### src/rtl/parity_error_logger_pkg.sv
// Shared types and default widths for the parity error logger slice.
package parity_error_logger_pkg;

   localparam int DEF_DATA_W = 8;
   localparam int DEF_IDX_W  = 4;
   localparam int DEF_CNT_W  = 8;

   typedef enum logic {
      ST_MONITOR = 1'b0,
      ST_ALARM   = 1'b1
   } alarm_state_t;

   typedef struct packed {
      logic [DEF_IDX_W-1:0]  idx;
      logic [DEF_DATA_W-1:0] data;
   } log_entry_t;

endpackage

### src/rtl/parity_error_logger_err_fifo.sv
// Show-ahead synchronous FIFO holding failing {idx, data} entries.
module parity_error_logger_err_fifo #(
   parameter int WIDTH = 12,
   parameter int DEPTH = 4
) (
   input  logic             clk,
   input  logic             i_rst_n,
   input  logic             i_flush,
   input  logic             i_push,
   input  logic [WIDTH-1:0] i_wdata,
   input  logic             i_pop,
   output logic [WIDTH-1:0] o_rdata,
   output logic             o_full,
   output logic             o_empty
);

   localparam int AW = (DEPTH > 1) ? $clog2(DEPTH) : 1;
   localparam logic [AW:0] FULL_CNT = (AW+1)'(DEPTH);

   logic [WIDTH-1:0] r_mem [DEPTH];
   logic [AW-1:0]    r_wr_ptr;
   logic [AW-1:0]    r_rd_ptr;
   logic [AW:0]      r_count;
   logic             w_pop;
   logic             w_push;

   assign o_empty = (r_count == '0);
   assign o_full  = (r_count == FULL_CNT);
   // A pop frees a slot in the same edge, so a full FIFO can still take a push.
   assign w_pop   = i_pop && !o_empty;
   assign w_push  = i_push && (!o_full || w_pop);
   assign o_rdata = o_empty ? '0 : r_mem[r_rd_ptr];

   always_ff @(posedge clk) begin
      if (!i_rst_n || i_flush) begin
         r_wr_ptr <= '0;
         r_rd_ptr <= '0;
         r_count  <= '0;
      end else begin
         if (w_push) begin
            r_mem[r_wr_ptr] <= i_wdata;
            r_wr_ptr        <= r_wr_ptr + 1'b1;
         end
         if (w_pop) begin
            r_rd_ptr <= r_rd_ptr + 1'b1;
         end
         case ({w_push, w_pop})
            2'b10:   r_count <= r_count + 1'b1;
            2'b01:   r_count <= r_count - 1'b1;
            default: r_count <= r_count;
         endcase
      end
   end

endmodule

### src/rtl/parity_error_logger.sv
// Counts checked words and parity failures, logs failing words, raises a sticky alarm.
//   state      | meaning
//   ST_MONITOR | counting, err_count below THRESH so far
//   ST_ALARM   | err_count reached THRESH; held until reset/clear
module parity_error_logger
   import parity_error_logger_pkg::*;
#(
   parameter int DATA_W = DEF_DATA_W,
   parameter int IDX_W  = DEF_IDX_W,
   parameter int DEPTH  = 4,
   parameter int THRESH = 3,
   parameter int CNT_W  = DEF_CNT_W
) (
   input  logic              clk,
   input  logic              reset,
   input  logic              in_valid,
   input  logic [DATA_W-1:0] in_data,
   input  logic [IDX_W-1:0]  in_idx,
   input  logic              parity_match,
   input  logic              clear,
   input  logic              log_rd,
   output logic              log_valid,
   output logic [IDX_W-1:0]  log_idx,
   output logic [DATA_W-1:0] log_data,
   output logic [CNT_W-1:0]  word_count,
   output logic [CNT_W-1:0]  err_count,
   output logic              alarm,
   output logic              overflow
);

   localparam logic [CNT_W-1:0] CNT_MAX    = '1;
   localparam logic [CNT_W-1:0] THRESH_CNT = CNT_W'(THRESH);

   alarm_state_t            r_state;
   alarm_state_t            w_state_nxt;
   logic [CNT_W-1:0]        r_word_count;
   logic [CNT_W-1:0]        r_err_count;
   logic                    r_overflow;
   logic                    w_accept;
   logic                    w_err;
   logic                    w_full;
   logic                    w_empty;
   logic                    w_pop_eff;
   logic [IDX_W+DATA_W-1:0] w_head;

   // Clear overrides any concurrent input that cycle.
   assign w_accept  = in_valid && !clear;
   assign w_err     = w_accept && !parity_match;
   assign w_pop_eff = log_rd && !w_empty && !clear;

   parity_error_logger_err_fifo #(
      .WIDTH (IDX_W + DATA_W),
      .DEPTH (DEPTH)
   ) u_err_fifo (
      .clk     (clk),
      .i_rst_n (reset),
      .i_flush (clear),
      .i_push  (w_err),
      .i_wdata ({in_idx, in_data}),
      .i_pop   (log_rd),
      .o_rdata (w_head),
      .o_full  (w_full),
      .o_empty (w_empty)
   );

   always_ff @(posedge clk) begin
      if (!reset || clear) begin
         r_word_count <= '0;
         r_err_count  <= '0;
         r_overflow   <= 1'b0;
      end else begin
         if (w_accept && r_word_count != CNT_MAX) begin
            r_word_count <= r_word_count + 1'b1;
         end
         if (w_err && r_err_count != CNT_MAX) begin
            r_err_count <= r_err_count + 1'b1;
         end
         if (w_err && w_full && !w_pop_eff) begin
            r_overflow <= 1'b1;
         end
      end
   end

   always_ff @(posedge clk) begin
      if (!reset || clear) begin
         r_state <= ST_MONITOR;
      end else begin
         r_state <= w_state_nxt;
      end
   end

   always_comb begin
      w_state_nxt = r_state;
      case (r_state)
         ST_MONITOR: if (r_err_count >= THRESH_CNT) w_state_nxt = ST_ALARM;
         ST_ALARM:   w_state_nxt = ST_ALARM;
         default:    w_state_nxt = ST_MONITOR;
      endcase
   end

   assign log_valid  = !w_empty;
   assign log_idx    = w_head[IDX_W+DATA_W-1:DATA_W];
   assign log_data   = w_head[DATA_W-1:0];
   assign word_count = r_word_count;
   assign err_count  = r_err_count;
   assign alarm      = (r_state == ST_ALARM);
   assign overflow   = r_overflow;

endmodule

### config.mk
export PLATFORM = ihp-sg13g2
export DESIGN_NAME = parity_error_logger
export DESIGN_NICKNAME = d
export VERILOG_FILES = /design/src/rtl/parity_error_logger_pkg.sv /design/src/rtl/parity_error_logger_err_fifo.sv /design/src/rtl/parity_error_logger.sv
export SDC_FILE = /design/constraint.sdc
export NUM_CORES = 1
export LEC_CHECK = 0
export BUFFER_PORTS_ARGS = -buffer_cell sg13g2_buf_2
export CAP_MARGIN = 10
export CELL_PAD_IN_SITES_DETAIL_PLACEMENT = 1
export CELL_PAD_IN_SITES_GLOBAL_PLACEMENT = 2
export CORE_ASPECT_RATIO = 0.9
export CORE_MARGIN = 18
export CORE_UTILIZATION = 30
export DETAILED_ROUTE_END_ITERATION = 7
export PLACE_DENSITY = 0.73
export REMOVE_ABC_BUFFERS = 1
export SETUP_SLACK_MARGIN = 0.02
export SLEW_MARGIN = 25
export SYNTH_ARGS = -nofsm -noshare
export SYNTH_HDL_FRONTEND = slang
export SYNTH_SLANG_ARGS = --single-unit
export TNS_END_PERCENT = 30
### constraint.sdc
create_clock -name clk -period 1.35 [get_ports clk]
set_input_delay 0 -clock clk [delete_from_list [all_inputs] [get_ports clk]]
set_output_delay 0 -clock clk [all_outputs]
set_load 0.05 [all_outputs]
== Word-level counts from Yosys, hierarchy flattened ==
Memories as Yosys holds them, arrays and structs flattened. A register that Yosys moved wholly into a read port is not among the register bits.
Cells that the tools add are included.

* Input port bits: 18
* RAM bits: 48
* Output and inout port bits: 31
* Memories: 1
* Logic and storage cells: 49
* Register bits: 25

{| class="wikitable"
|+ Memory list
! memory !! depth !! bits a word !! read ports !! clocked after memory_dff !! write ports !! line !! text
|-
| u_err_fifo.r_mem || 4 || 12 || 1 || 1 || 1 || parity_error_logger_err_fifo.sv:20 || <nowiki>logic [WIDTH-1:0] r_mem [DEPTH];</nowiki>
|}

* Order comparisons: 1
* Bitwise gates (word level): 1
* $add $sub $neg: 6
* Mux-type cells: 9
* Reduce and logical (&&, ||, !) cells: 19
* Equality and inequality tests: 5

{| class="wikitable"
|+ Operators with widths
! kind !! count
|-
| adder 8 x 1 -> 8 bit, second input constant || 2
|-
| != test 8 bit, second input constant || 2
|-
| two-way mux 12 bit || 1
|-
| logical AND 1 bit || 9
|-
| >= comparator 8 x 2 -> 1 bit, second input constant || 1
|-
| logical NOT 1 bit || 6
|-
| case mux 3 bit (2 select lines) || 1
|-
| adder 2 x 1 -> 2 bit, second input constant || 2
|-
| two-way mux 1 bit || 4
|-
| two-way mux 2 bit || 2
|-
| adder 3 x 1 -> 3 bit, second input constant || 1
|-
| equality test 3 bit, second input constant || 1
|-
| logical NOT 3 bit || 1
|-
| subtractor 3 x 1 -> 3 bit, second input constant || 1
|-
| equality test 2 x 1 -> 1 bit, second input constant || 1
|-
| equality test 2 bit, second input constant || 1
|-
| logical OR 1 bit || 2
|-
| case mux 1 bit (2 select lines) || 1
|-
| nonzero test 2 bit || 1
|-
| inverter 1 bit || 1
|}

== Depth between registers and ports, before layout ==
* Depth in word-level cells: 8
* Gate-level depth with buffers: 6
* Gate-level depth less buffers: 5

== By module ==
Synthesis repeated with hierarchy kept, for this count alone.

* Cell total of the unflattened synthesis: 292
* Area total of the unflattened synthesis: 6513.7 um^2

{| class="wikitable"
|+ By module, submodules not included
! module !! cells an instance !! times used !! sequential area each (um^2) !! area an instance (um^2)
|-
| parity_error_logger_err_fifo || 187 || 1 || 2792.4 || 4822.7
|-
| parity_error_logger || 105 || 1 || 881.8 || 1691.0
|}

== Worst setup path after synthesis ==
No wires, ideal clock.

* Path kind: flip-flop to flip-flop
* From: reg r_err_count[0] (netlist: err_count[0])
* To: reg r_err_count[4] (netlist: err_count[4])
* Data arrival time: 1.132 ns
* Path buffers: 0
* Slack: 0.101 ns
* Data required time: 1.233 ns
* Stages on the path, launching flop included: 6
* Clock period less this slack: 1.249 ns
* Setup time: 0.117 ns
* Cell sequence: dfrbpq_1 nand2_1 nor4_1 nor2b_1 a21oi_1 and2_1

* Cells in the longest elaborated chain, start to end: 2
* Elaborated cells between the ends (all ways): 3
* Those cells by class: add/sub: 1; eq/ne: 1; reduce/logical: 1

{| class="wikitable"
|+ Ends and longest elaborated chain
! what !! line !! text
|-
| from (decl) || parity_error_logger.sv:37 || <nowiki>logic [CNT_W-1:0] r_err_count;</nowiki>
|-
| from (signal assigned) || parity_error_logger.sv:76 || <nowiki>r_err_count <= r_err_count + 1'b1;</nowiki>
|-
| parallel branches: the longest is 2 deep, another holds adder 8 x 1 -> 8 bit || n/a ||
|}

Several ways; the timed one is not identified.
A chain may end at the register's enable or synchronous reset.

== Worst setup path after layout ==
* From: reg u_err_fifo.r_count[0]
* To: out log_data[4]

* Cells in the longest elaborated chain, start to end: 2

{| class="wikitable"
|+ Ends and longest elaborated chain
! what !! line !! text
|-
| from (decl) || parity_error_logger_err_fifo.sv:23 || <nowiki>logic [AW:0] r_count;</nowiki>
|-
| from (signal assigned) || parity_error_logger_err_fifo.sv:48 || <nowiki>2'b10: r_count <= r_count + 1'b1;</nowiki>
|-
| from (signal assigned) || parity_error_logger_err_fifo.sv:49 || <nowiki>2'b01: r_count <= r_count - 1'b1;</nowiki>
|-
| from (signal assigned) || parity_error_logger_err_fifo.sv:50 || <nowiki>default: r_count <= r_count;</nowiki>
|-
| logical NOT 3 bit || parity_error_logger_err_fifo.sv:27 || <nowiki>assign o_empty = (r_count == '0);</nowiki>
|-
| two-way mux 12 bit || parity_error_logger_err_fifo.sv:32 || <nowiki>assign o_rdata = o_empty ? '0 : r_mem[r_rd_ptr];</nowiki>
|-
| to (decl) || parity_error_logger.sv:24 || <nowiki>output logic [DATA_W-1:0] log_data,</nowiki>
|}

No other way between the ends.

==> results.ini <==
[setup_path]
path_class = reg -> out
cp_data_arrival_time_ns = 1.22
critPathLaunchType = flip-flop
cp-end-kind = output port
critical_path.endpoint = log_data[4]
crit_required_ns = 1.35
r2r-end = u_err_fifo.r_mem[1][9]
r2r_slack_ns = 0.13
crit_fanout = 8
timing.critical_path.from = u_err_fifo.r_count[0]
ff2ff_path_depth = 6
timing.rr.start = u_err_fifo.r_count[2]

[power]
power_w = 0.00599
power_density_nw_per_um2 = 714
leakagePower_nw = 791
ir_worst_vdd_mv = 6.84

[global_routing]
grt_pass1_wl_mm = 19.1
grt_antenna_before_repair = 0
grt.overflow.total = 0
grt_pass1_vias = 2861
track_usage = 0.0515
grt_max_degree = 17

[placement]
place_congestion = 0.458
numPortBuffers = 48
dpl.hpwl_mm = 8.79
place_inst = 413

[route]
vias = 2463
drt_iter0_markers = 44
wl_mm = 11.8
viasPerCell = 5.50
drcViolationCount = 0
firstDrtPassIters = 4
wl_per_cell_um = 26.4
ant_nets = 0

[timing]
timing.final.crit_share = 0.905
fin_skew_ns = 0.00489
fmax_mhz = 819
slew_headroom = 0.898
finalSetupViolations = 0
rsz0062_at_grt = no
whs_ns = 0.0254
min_period_ns = 1.22
report.final.slew_viol_count = 0
fin_setup_tns_ns = 0
tightest_slew_ns = 0.256
hold_viol = 0
drv_fanout = 1

[synthesis]
synthTopCellsByArea = dfrbpq_1, mux2_1, mux4_1
yosys.cell_count.top_type = dfrbpq_1
yosys-top-cells-count = dfrbpq_1, mux2_1, nor2_1
synthFlopType = dfrbpq_1
synth-seq-cells = 75
synth_cell_types = 30
ys_seq_area_frac = 0.577
synth_top_area_share = 0.577
yosysTopAreaCell = dfrbpq_1
syn_inst = 280
syn_area_um2 = 6370
yosysWarnings = 1
postSynthAreaPerCell_um2 = 22.8

[clock_network]
clk_pin_slew_worst_paths_ns = 0.03
clockBufferDepth = 2
htreeDepth = 4
clkLatencyLatePin_ns = 0.29
cts_tree = done
clockRootBuffer = buf_8
clkSinkCount = 75
cts_buffers = 17

[final_layout]
drive_above_1_share = 0.174
fillers = 1393
final_nets = 463
n_antenna_cell = 0
syn2layout_area_growth_pct = 31.8
final_cell_count_no_fill = 448

[die]
rows = 36
die_area_um2 = 33000
start_util = 0.306
n_tap_cell = 0
die_w_um = 190
die_h_um = 174
io_pins = 49
core_um2 = 20800

[run_status]
status = finished, violations left
violations = fanout limit

[flow_run]
cap_violations = 0

[worst_hold_path]
hp-class = in -> reg

## power breakdown
group          total (W)  internal (W)  switching (W)
registers        0.00317       0.00314      0.0000322
logic           0.000273      0.000161       0.000112
clock network    0.00255       0.00178       0.000765
total            0.00599       0.00508       0.000910
## kinds of logic after synthesis
family / count (synthesis) / synth area share
AOI/OAI and AO/OA: 24 / 0.0353
xor gates and xnor gates: 7 / 0.0159
buffers and inverters: 18 / 0.0234
DFF: 75 / 0.577
muxes: 60 / 0.208
other: 1 / 0.00114
and+or+nand+nor: 95 / 0.139
## how the worst min path moves through the flow
stage | start | endpoint | slack [ns] | depth (start not counted)
final | in_valid | word_count[0] | 0.03 | 4
after CTS | in_valid | word_count[0] | 0.01 | 4
after floorplan | in_data[0] | u_err_fifo.r_mem[0][0] | 0.13 | 1
after global routing | in_valid | word_count[0] | 0.02 | 4
after detailed placement | in_data[0] | u_err_fifo.r_mem[0][0] | 0.22 | 2
after global placement | in_data[0] | u_err_fifo.r_mem[3][0] | 0.22 | 2
## timing repair
item | CTS | global route
resized for setup | 1 | 6
pin swaps | 1 | 1
endpoints found under the hold margin | 48 | 0
setup buffers | 0 | 1
endpoints found under the setup margin | 7 | 28
hold buffers | 12 | 0
## placed cells by master (no fill, tap or decap), drive strengths merged, types with 8 or more instances in the layout
master	count
a21oi	16
and2	17
buf	88
dfrbpq	75
dlygate4sd3	12
inv	12
mux2	48
mux4	12
nand2	10
nor2	19
nor2b	8
nor3	10
tiehi	75
## stage by stage
step	utilization	cell area (um2)	worst slack, ns
after floorplan	-	6800	-0.0865
after CTS	0.402	8380	0.0306
after global placement	0.355	7400	0.134
after detailed placement	0.355	7400	0.0417
after global routing	0.403	8400	0.0206
final	0.403	8400	0.129
## layout make-up
| type | count | area, um2 | area share |
|---|---|---|---|
| inverter | 7 | 38.1 | 0.00454 |
| clock buffer | 17 | 749 | 0.0892 |
| tie | 75 | 544 | 0.0648 |
| multi-input combinational | 186 | 2540 | 0.303 |
| timing repair buffer | 83 | 822 | 0.0979 |
| clock inverter | 5 | 27.2 | 0.00324 |
| sequential | 75 | 3670 | 0.438 |
## critical path, cell delays in order, from the launching register on
cell and delay [ns]:
dfrbpq_1 0.18, buf_1 0.13, or3_2 0.26, buf_2 0.14, and2_1 0.09, buf_2 0.13
## registers in the layout (all words and copies together), names as in the netlist, named ones only
signal               flops
u_err_fifo.r_rd_ptr      2
overflow                 1
u_err_fifo.r_wr_ptr      2
u_err_fifo.r_count       3
err_count                8
u_err_fifo.r_mem        48
word_count               8
alarm                    1
## per-layer routing
layer	routed length [um]	share of wire	vias up	GRT usage
Metal3	5160	0.44	9	0.0826
Metal5	0	0	-	0
Metal1	-	-	1339	-
Metal2	6610	0.56	1115	0.129
Metal4	44	0.0037	0	0
Power figures use the tool's default switching activity.
